<file path="src/rtl/ladybird_uart_tx_fifo.sv">
// Byte FIFO feeding the UART transmitter: first-word-fall-through read side,
// explicit occupancy counter, sticky overflow flag for MMIO status.
module ladybird_uart_tx_fifo #(
  parameter int unsigned DEPTH = 16,
  localparam int unsigned AW = $clog2(DEPTH)
) (
  input  logic          clk,
  input  logic          rst,
  input  logic          flush,
  input  logic          wr_valid,
  input  logic [7:0]    wr_data,
  output logic          wr_ready,
  output logic          rd_valid,
  output logic [7:0]    rd_data,
  input  logic          rd_ready,
  output logic [AW:0]   count,
  output logic          empty,
  output logic          full,
  output logic          overflow,
  input  logic          clr_overflow
);

  localparam logic [AW:0]   FULL_CNT = (AW+1)'(DEPTH);
  localparam logic [AW:0]   CNT_ONE  = (AW+1)'(1);
  localparam logic [AW-1:0] PTR_ONE  = AW'(1);

  logic [7:0]    mem_q [DEPTH];
  logic [7:0]    mem_d [DEPTH];
  logic [AW-1:0] wptr_q, wptr_d;
  logic [AW-1:0] rptr_q, rptr_d;
  logic [AW:0]   count_q, count_d;
  logic          overflow_q, overflow_d;
  logic          push, pop;

  // Status derives only from registered count, so wr_ready never sees rd_ready
  // and rd_valid/rd_data never see the write inputs.
  assign full     = (count_q == FULL_CNT);
  assign empty    = (count_q == '0);
  assign wr_ready = ~full;
  assign rd_valid = ~empty;
  assign rd_data  = mem_q[rptr_q];
  assign count    = count_q;
  assign overflow = overflow_q;

  assign push = wr_valid & wr_ready;
  assign pop  = rd_valid & rd_ready;

  always_comb begin
    mem_d      = mem_q;
    wptr_d     = wptr_q;
    rptr_d     = rptr_q;
    count_d    = count_q;
    overflow_d = overflow_q;
    if (flush) begin
      wptr_d  = '0;
      rptr_d  = '0;
      count_d = '0;
    end else begin
      if (push) begin
        mem_d[wptr_q] = wr_data;
        wptr_d        = wptr_q + PTR_ONE;
      end
      if (pop) begin
        rptr_d = rptr_q + PTR_ONE;
      end
      case ({push, pop})
        2'b10:   count_d = count_q + CNT_ONE;
        2'b01:   count_d = count_q - CNT_ONE;
        default: count_d = count_q;
      endcase
      // Set takes precedence over a same-cycle clear.
      if (wr_valid && !wr_ready) begin
        overflow_d = 1'b1;
      end else if (clr_overflow) begin
        overflow_d = 1'b0;
      end
    end
  end

  always_ff @(posedge clk) begin
    if (rst) begin
      wptr_q     <= '0;
      rptr_q     <= '0;
      count_q    <= '0;
      overflow_q <= 1'b0;
    end else begin
      wptr_q     <= wptr_d;
      rptr_q     <= rptr_d;
      count_q    <= count_d;
      overflow_q <= overflow_d;
    end
  end

  // Storage is deliberately left out of reset; the pointers gate visibility.
  always_ff @(posedge clk) begin
    if (!rst) begin
      mem_q <= mem_d;
    end
  end

endmodule

</file>
<file path="config.mk">
export PLATFORM = asap7
export DESIGN_NAME = ladybird_uart_tx_fifo
export DESIGN_NICKNAME = d
export VERILOG_FILES = /design/src/rtl/ladybird_uart_tx_fifo.sv
export SDC_FILE = /design/constraint.sdc
export NUM_CORES = 1
export LEC_CHECK = 0
export BUFFER_PORTS_ARGS = -buffer_cell BUFx2_ASAP7_75t_R
export CORE_ASPECT_RATIO = 0.8
export CORE_MARGIN = 2.5
export CORE_UTILIZATION = 65
export CORNER = TC
export CTS_BUF_LIST = BUFx8_ASAP7_75t_R
export CTS_CLUSTER_DIAMETER = 15
export DETAILED_ROUTE_END_ITERATION = 7
export PLACE_DENSITY = 0.85
export SYNTH_ARGS = -nofsm -noshare
export SYNTH_HDL_FRONTEND = slang
export SYNTH_SLANG_ARGS = --single-unit
</file>
<file path="constraint.sdc">
# times in ps, capacitances in fF
create_clock -name clk -period 1010 [get_ports clk]
set_clock_uncertainty 20 [all_clocks]
set_input_delay 50.5 -clock clk [delete_from_list [all_inputs] [get_ports clk]]
set_output_delay 50.5 -clock clk [all_outputs]
set_load 2 [all_outputs]
</file>
==> results.py, run 1 <==
metrics = {
    "outcome": {
        "status": "finished, final reports clean",
    },
    "clocking": {
        "insertion_delay_ps": 63,
        "clkSinkCount": 142,
        "cts_buffers": 17,
        "clk_path_buf_depth": 2,
        "cts.htree.levels": 4,
        "cts_tree": "done",
        "clkTransAtPathRegs_ps": 17,
        "post_cts_resized": 0,
        "cts-root-buf": "BUFx8",
    },
    "sta": {
        "fmax_mhz": 1683,
        "worst_pin_slew_ps": 292.0,
        "relSlewSlack_pct": 8.744,
        "fin_tns_setup_ps": 0,
        "hold_viol": 0,
        "min_period_ps": 594.2,
        "finalSetupViolCount": 0,
        "finalHoldWorstSlack_ps": 3.425,
        "finalCritPeriodShare_pct": 58.83,
        "rsz0062_at_grt": "no",
        "maxSlewViolCount": 0,
    },
    "yosys": {
        "synth_comb_area_leader": "compound AO/OA/AOI/OAI gates",
        "synth.top_cell.area_share_pct": 40.23,
        "syn_avg_cell_area_um2": 0.1260,
        "synth_nets": 833,
        "seq_area_frac_synth_pct": 40.23,
        "synth_compound_area_share_pct": 23.94,
        "yosys_most_used_dff": "DFFHQNx1",
        "netlist_area_um2": 102.9,
        "yosysTopAreaCell": "DFFHQNx1",
        "ys_seq_elements": 142,
        "synth_adder_area_share_pct": 0.3966,
        "synth-xor-area-share_pct": 0.9348,
        "synth-simple-area-share_pct": 23.74,
        "yosysUniqueCellTypes": 29,
        "syn-instance-count": 817,
        "async_flop_share_pct": 0,
        "ys_top_cells_by_count": "DFFHQNx1, NAND2x1, AO21x1, NOR2x1, INVx1",
        "yosys_warnings": 1,
        "synth_area_leaders": "DFFHQNx1, NAND2x1, AO21x1",
        "synth.most_common_cell": "DFFHQNx1",
    },
    "floorplan": {
        "die_w_um": 19.07,
        "rows": 40,
        "die_h_um": 16.26,
        "core_um2": 151.0,
        "ios": 32,
        "die_area_um2": 310.0,
        "initial_core_util_pct": 68.15,
    },
    "layout": {
        "design_area_um2": 104.8,
        "drive_above_1_share_pct": 23.24,
        "layout.nets": 812,
        "antenna-diode-count": 0,
        "area_growth_pct": 1.798,
    },
    "placement": {
        "place_congestion": 0.5689,
        "hpwl_um": 1237,
        "portBuffers": 31,
        "place_area_um2": 100.1,
    },
    "routing": {
        "drtAntennaViolNets": 0,
        "routedWlPerCell_um": 2.090,
        "first_iter_violations": 188,
        "vias_per_cell": 7.574,
        "drc_errors": 0,
        "vias": 6733,
        "first_pass_iters": 3,
        "wl_um": 1858,
    },
    "worst_setup_path": {
        "worstPathCellList": "BUFx3 -> INVx1 -> OA211x2 -> OR3x1 -> OA211x2 -> AO21x1 -> BUFx2",
        "path_common_cell": "OA211x2",
        "crit_path_end_kind": "primary output",
        "cp.arrival_ps": 524,
        "critPathMaxFanout": 72,
        "worst_path_max_delay_cell": "INVx1",
        "cp-start-kind": "flip-flop",
        "critical_path_buf_inv_count": 3,
        "cp.required_ps": 940,
        "crit_type": "flip-flop to primary output",
        "cpPeakStageDelay_ps": 119,
        "crit_family": "buffers and inverters",
    },
    "power_and_ir_drop": {
        "power_density_nw_per_um2": 3714,
        "ir_worst_vdd_mv": 1.805,
        "p_leak_nw": 100.6,
    },
    "global_route": {
        "grt_max_degree": 88,
        "grt_remaining_overflow": 0,
        "grt_pass1_vias": 6078,
        "grtUsageTotal_pct": 7.303,
        "grt_pass1_wl_um": 2977,
    },
    "flow_run": {
        "drv_cap": 0,
    },
    "hold_path": {
        "min_path_type": "primary input to flip-flop",
    },
}
worst min-delay path, stage by stage:
cell and delay [ps]:
BUFx2 17, OR2x2 23, AOI21x1 9
power by group:
group          switching [W]  leakage [nW]  internal [W]
Sequential        0.00000731          30.6      0.000181
Combinational      0.0000330          64.3     0.0000353
Clock              0.0000666          5.57     0.0000662
Total               0.000107           101      0.000282
final cells by class:
cell class | count | area (um^2)
clock buffers | 18 | 3.149
multi-input cells | 521 | 50.45
fillers | 749 | 46.26
clock inverters | 14 | 1.341
flip-flops and latches | 142 | 41.44
repair buffers | 36 | 2.654
inverters | 78 | 3.426
well taps | 80 | 2.333
cells in the final DEF (no fill, tap or decap), types with 3 or more instances in the layout:
master	count
XNOR2x2	6
INVx3	3
BUFx8	18
AND3x1	26
NAND2x1	107
BUFx2	34
AND4x1	7
OA21x2	26
NOR2x1	84
DFFHQNx1	140
OR2x2	10
AO21x1	101
OR3x1	22
INVx4	3
INVx2	4
AO21x2	4
AOI21x1	4
AND2x2	12
OA211x2	58
OAI21x1	44
INVx1	78
kinds of logic (layout without fill, tap and decap cells):
logic type | after synthesis | count (layout)
AO/OA/AOI/OAI | 239 | 239
XOR/XNOR | 6 | 6
adder cells (fa/ha/maj) | 2 | 2
buffers and inverters | 154 | 146
flip-flops | 142 | 142
AND/OR/NAND/NOR | 274 | 274
sequential cells by signal (all words and copies together), names as in the netlist:
signal and flops:
wptr_q 4, rptr_q 4, overflow 1, count 5
mem_q 128
metal layers:
layer	global-route usage, %	up-vias	wire length [um]
M1	-	2634	-
M7	0	-	0
M6	0	0	0
M5	1.494	0	34
M4	2.389	48	182
M2	17.05	3661	743
M3	14.43	390	897
worst paths after layout:
path / start / to / slack (ps) / cells past startpoint
worst max-delay path: rptr_q[1] / rd_data[7] / 416 / 7
worst min-delay path: flush / count[4] / 3 / 3
worst max register to register: count[3] / count[3] / 582 / 11
worst min register to register: mem_q[35] / mem_q[35] / 32 / 1
through the flow:
step / setup slack [ps] / util [%] / cells / power (W)
after floorplan: 591.5 / - / 817 / 0.0002526
after global placement: 499.0 / 66.25 / 854 / 0.0002607
after detailed placement: 492.5 / 66.25 / 854 / 0.0002618
after CTS: 418.1 / 69.37 / 889 / 0.0003901
after global routing: 399.3 / 69.37 / 889 / 0.0003984
final: 415.8 / 69.37 / 889 / 0.0003892
what timing repair did:
| action | 4_1_cts | 5_1_grt |
|---|---|---|
| setup buffers | 0 | 0 |
| hold buffers | 3 | 0 |
| endpoints found under the hold margin | 1 | 0 |
No activity file was read; power rests on OpenSTA's default activity.
==> run 2: changes to the inputs <==
CORE_UTILIZATION = 57   (was 65)
PLACE_DENSITY = 0.8   (was 0.85)
clock period = 491 ps   (was 1010 ps; I/O delays follow)
==> run 2 against run 1 <==
Against the previous run: combinational power grew 110%; sequential power grew 110%; highest routed layer unchanged; non-clock buffer count grew 19; global-route usage shrank 0.32 points; first-iteration DRC count shrank 25%; setup slack lost 380 ps; via count grew 1.5%; cell count grew 2.7%; largest cell class unchanged; flip-flop and latch count is the same.
==> results.py, run 2 (same netlist as run 1, synthesis figures left out) <==
metrics = {
    "outcome": {
        "status": "finished, final reports clean",
    },
    "placement": {
        "place_congestion": 0.5727,
        "dp_worst_setup_slack_ps": 62.92,
        "place_area_um2": 100.9,
        "portBuffers": 31,
        "hpwl_um": 1325,
    },
    "global_route": {
        "grtUsageTotal_pct": 6.980,
        "grt_pass1_wl_um": 3096,
        "grt_pass1_vias": 6128,
        "grt_max_degree": 87,
        "grt_remaining_overflow": 0,
    },
    "sta": {
        "rsz0062_at_grt": "no",
        "min_period_ps": 455.4,
        "worst_pin_slew_ps": 173.3,
        "finalSetupViolCount": 0,
        "fin_tns_setup_ps": 0,
        "relSlewSlack_pct": 45.85,
        "hold_viol": 0,
        "fmax_mhz": 2196,
        "worst_slack_ps": 35.64,
        "finalCritPeriodShare_pct": 92.74,
        "maxSlewViolCount": 0,
    },
    "layout": {
        "largest_reg_flops": 128,
        "utilization_pct": 61.29,
        "design_area_um2": 106.4,
        "final_common_cell": "DFFHQNx1",
        "final_cell_mix": "DFFHQNx1, NAND2x1, AO21x1",
        "layout.nets": 831,
        "drive_above_1_share_pct": 24.67,
        "regMostFlops": "mem_q",
        "area_growth_pct": 3.399,
        "layout.area.seq_um2": 41.44,
        "multi_input_area_um2": 50.45,
        "antenna-diode-count": 0,
        "fillers": 886,
    },
    "worst_setup_path": {
        "critPathMaxFanout": 17,
        "worstPathCellList": "INVx1 -> OA211x2 -> OR3x1 -> OA211x2 -> AO21x1 -> BUFx2",
        "cpPeakStageDelay_ps": 93,
        "cp-start-kind": "flip-flop",
        "worst_path_max_delay_cell": "DFFHQNx2",
        "cp.required_ps": 446,
        "cp.arrival_ps": 411,
        "path_common_cell": "OA211x2",
        "crit_path_end_kind": "primary output",
        "crit_type": "flip-flop to primary output",
        "rr_startpoint": "count[3]",
        "critPathLaunch": "rptr_q[1]",
    },
    "routing": {
        "vias_per_cell": 7.484,
        "first_pass_iters": 4,
        "routedWlPerCell_um": 2.153,
        "wl_um": 1966,
        "drtAntennaViolNets": 0,
        "vias": 6833,
        "drc_errors": 0,
        "first_iter_violations": 141,
    },
    "floorplan": {
        "rows": 43,
        "die_w_um": 20.02,
        "ios": 32,
        "die_area_um2": 340.8,
        "initial_core_util_pct": 59.27,
        "core_um2": 173.7,
        "die_h_um": 17.02,
    },
    "clocking": {
        "cts_tree": "done",
        "post-cts-setup-buffers": 0,
        "cts.htree.levels": 4,
        "clk_path_buf_depth": 2,
        "clkTransAtPathRegs_ps": 15,
        "cts-root-buf": "BUFx8",
        "postCtsHoldBufs": 15,
        "cts_buffers": 17,
        "insertion_delay_ps": 63,
        "post_cts_resized": 0,
        "clkSinkCount": 142,
    },
    "hold_path": {
        "min_path_type": "primary input to flip-flop",
        "min_from": "rst",
    },
    "flow_run": {
        "drv_cap": 0,
    },
    "power_and_ir_drop": {
        "p_leak_nw": 103.3,
        "ir_worst_vdd_mv": 3.737,
        "power_density_nw_per_um2": 7631,
    },
}
run 2: cell types whose count changed in the layout (fill, tap and decap cells not counted), sizes merged:
cell / previous run / this run
BUF: 54 / 77
INV: 91 / 87
CKINVDC: 1 / 0
run 2: area by class of cell:
class / count / share of cell area (%)
Clock buffer: 22 / 3.616
Clock inverter: 9 / 0.4932
Inverter: 78 / 3.219
Multi-Input combinational cell: 521 / 47.40
Sequential cell: 142 / 38.93
Tap cell: 86 / 2.356
Timing Repair Buffer: 55 / 3.986
run 2: final timing paths:
kind / to / slack, ps / depth (start not counted)
max: rd_data[7] / 36 / 6
min: overflow / 5 / 5
max reg2reg: count[3] / 62 / 11
min reg2reg: mem_q[52] / 32 / 1
run 2: per-layer routing:
| layer | global-route usage [%] | wire length (um) | share of wire [%] |
|---|---|---|---|
| M4 | 1.764 | 204 | 10 |
| M2 | 16.81 | 790 | 40 |
| M6 | 0 | 0 | 0 |
| M3 | 13.64 | 929 | 47 |
| M5 | 1.538 | 41 | 2.1 |
| M7 | 0 | 0 | 0 |
run 2: critical path: cells and delay by family (launching register included):
family          cells  cell delay [ps]
simple gates        1               33
flops               1               93
compound gates      3              127
buf+inv             2               90
run 2: stage by stage:
stage                     std cells   power, W  hold slack [ps]
after floorplan                 817  0.0005195          -0.7409
after global placement          866  0.0005396            19.89
after detailed placement        866  0.0005418            20.55
after CTS                       912  0.0008135           0.2114
after global routing            913  0.0008313            2.981
final                           913  0.0008122            5.075
run 2: where the power goes:
part	total, W	internal (W)	switching (W)
Sequential	0.000388	0.000373	0.0000150
Clock	0.000279	0.000155	0.000123
Combinational	0.000146	0.0000740	0.0000721
Total	0.000812	0.000602	0.000210
==> run 3: changes to the inputs <==
PLACE_DENSITY = default   (was 0.8)
PLACE_DENSITY_LB_ADDON = 0.12   (was default)
==> run 3 against run 2 <==
Against the previous run: sequential power barely moved; combinational power barely moved; non-clock buffer count rose by 2; sequential share of layout area barely moved; register-to-register slack barely moved; total power fell by 0.84%; via count fell by 3.0%; clock-buffer cell count fell by 4; final area barely moved; fmax rose by 6.0%; critical endpoint is now count[3]; highest routed layer unchanged.
==> results.py, run 3 (same netlist as run 1, synthesis figures left out) <==
metrics = {
    "power_and_ir_drop": {
        "power.share.sequential_pct": 48.0,
        "p_int_w": 0.0005818,
        "clock_power_share_pct": 34.2,
        "ir_worst_vdd_mv": 4.795,
        "comb_power_share_pct": 17.8,
        "swShare_pct": 27.75,
        "p_leak_nw": 103.5,
        "power_w": 0.0008054,
        "p_switching_w": 0.0002235,
        "power_density_nw_per_um2": 7562,
    },
    "clocking": {
        "clkTransAtPathRegs_ps": 17,
        "insertion_delay_ps": 63,
        "cts_buffers": 17,
        "cts-root-buf": "BUFx8",
        "clkSinkCount": 142,
        "cts.htree.levels": 4,
        "cts_tree": "done",
        "post_cts_resized": 0,
        "clk_path_buf_depth": 2,
    },
    "sta": {
        "fin_tns_setup_ps": 0,
        "relSlewSlack_pct": 45.25,
        "hold_viol": 0,
        "maxSlewViolCount": 0,
        "worst_pin_slew_ps": 175.2,
        "finalCritPeriodShare_pct": 87.46,
        "finalSetupViolCount": 0,
        "fmax_mhz": 2329,
        "rsz0062_at_grt": "no",
        "min_period_ps": 429.4,
    },
    "routing": {
        "vias": 6625,
        "routedWlPerCell_um": 2.086,
        "first_pass_iters": 4,
        "first_iter_violations": 133,
        "vias_per_cell": 7.233,
        "drtAntennaViolNets": 0,
        "drc_errors": 0,
        "wl_um": 1911,
    },
    "layout": {
        "layout.nets": 833,
        "largest_reg_flops": 128,
        "antenna-diode-count": 0,
        "drive_above_1_share_pct": 25.30,
        "area_growth_pct": 3.470,
        "final_cell_mix": "DFFHQNx1, NAND2x1, AO21x1",
        "regMostFlops": "mem_q",
        "final_common_cell": "DFFHQNx1",
    },
    "worst_setup_path": {
        "critPathLaunch": "count[3]",
        "rr_startpoint": "count[3]",
        "cp-start-kind": "flip-flop",
        "critPathMaxFanout": 6,
        "cp.required_ps": 524,
        "crit_type": "flip-flop to flip-flop",
        "crit_path_end_kind": "flip-flop",
        "cp.arrival_ps": 462,
    },
    "global_route": {
        "grt_remaining_overflow": 0,
        "grtUsageTotal_pct": 6.820,
        "grt_util_m4_pct": 1.831,
        "gr-max-usage-layer": "M2",
        "use_m2_pct": 15.59,
        "grt_max_degree": 87,
        "grt_pass1_wl_um": 3021,
        "m3_usage_pct": 13.95,
        "grt_pass1_vias": 6069,
    },
    "placement": {
        "hpwl_um": 1294,
        "portBuffers": 31,
        "place_congestion": 0.5536,
    },
    "floorplan": {
        "ios": 32,
        "initial_core_util_pct": 59.27,
        "die_area_um2": 340.8,
        "die_h_um": 17.02,
        "core_um2": 173.7,
        "die_w_um": 20.02,
        "rows": 43,
    },
    "outcome": {
        "status": "finished, final reports clean",
    },
    "hold_path": {
        "min_path_type": "primary input to flip-flop",
        "min_from": "wr_valid",
    },
    "flow_run": {
        "drv_cap": 0,
    },
}
## run 3: cell count changes in the layout (fill, tap and decap cells not counted), sizes merged
| cell | before | now |
|---|---|---|
| INV | 87 | 92 |
| BUF | 77 | 75 |
## run 3: metal layers
metal,share of wire (%),vias to the layer above,wire (um)
M5,1.9,0,36
M7,0,-,0
M4,6.2,33,118
M2,43,3642,814
M3,49,274,941
M6,0,0,0
M1,-,2676,-
## run 3: timing repair
item                                   CTS  global route
setup buffers                            0             0
endpoints found under the hold margin  130             0
hold buffers                            17             0
## run 3: path summary, 6_finish.rpt
path / to / slack, ps / cells past startpoint
worst max-delay path: count[3] / 62 / 11
worst min-delay path: wptr_q[1] / 6 / 4
worst max register to register: count[3] / 62 / 11
worst min register to register: mem_q[21] / 32 / 1
## run 3: layout make-up
type / instances / area, um^2
repair buffers: 57 / 4.403
clock buffers: 18 / 3.149
clock inverters: 14 / 1.137
well taps: 86 / 2.508
multi-input cells: 521 / 50.45
inverters: 78 / 3.426
flip-flops and latches: 142 / 41.44
fillers: 913 / 67.16
## run 3: through the flow
step / hold WS [ps] / cells / util, % / worst slack [ps] / instance area (um^2)
floorplan: -0.7409 / 817 / - / 72.47 / 102.9
global placement: 20.32 / 867 / 58.15 / 75.04 / 101.0
detailed placement: 20.65 / 867 / 58.15 / 61.71 / 101.0
CTS: 3.786 / 916 / 61.33 / 65.52 / 106.5
global route: 4.812 / 916 / 61.33 / 52.03 / 106.5
finish: 6.322 / 916 / 61.33 / 61.58 / 106.5
## run 3: power by group through the flow
| stage | combinational, W | clock, W | sequential (W) |
|---|---|---|---|
| after floorplan | 0.000123 | 0 | 0.000397 |
| after global placement | 0.000141 | 0 | 0.000398 |
| after detailed placement | 0.000142 | 0 | 0.000398 |
| after CTS | 0.000145 | 0.000278 | 0.000387 |
| after global routing | 0.000151 | 0.000288 | 0.000387 |
| final | 0.000144 | 0.000275 | 0.000386 |
## run 3: worst max-delay path, cell delays in order (launching register included)
cell      delay [ps]
DFFHQNx1          70
AND4x1            46
OA21x2            38
AND2x2            28
FAx1              30
INVx1             22
FAx1              37
INVx1             19
OR3x1             35
NAND3x1           24
AND3x1            28
OA21x2            22
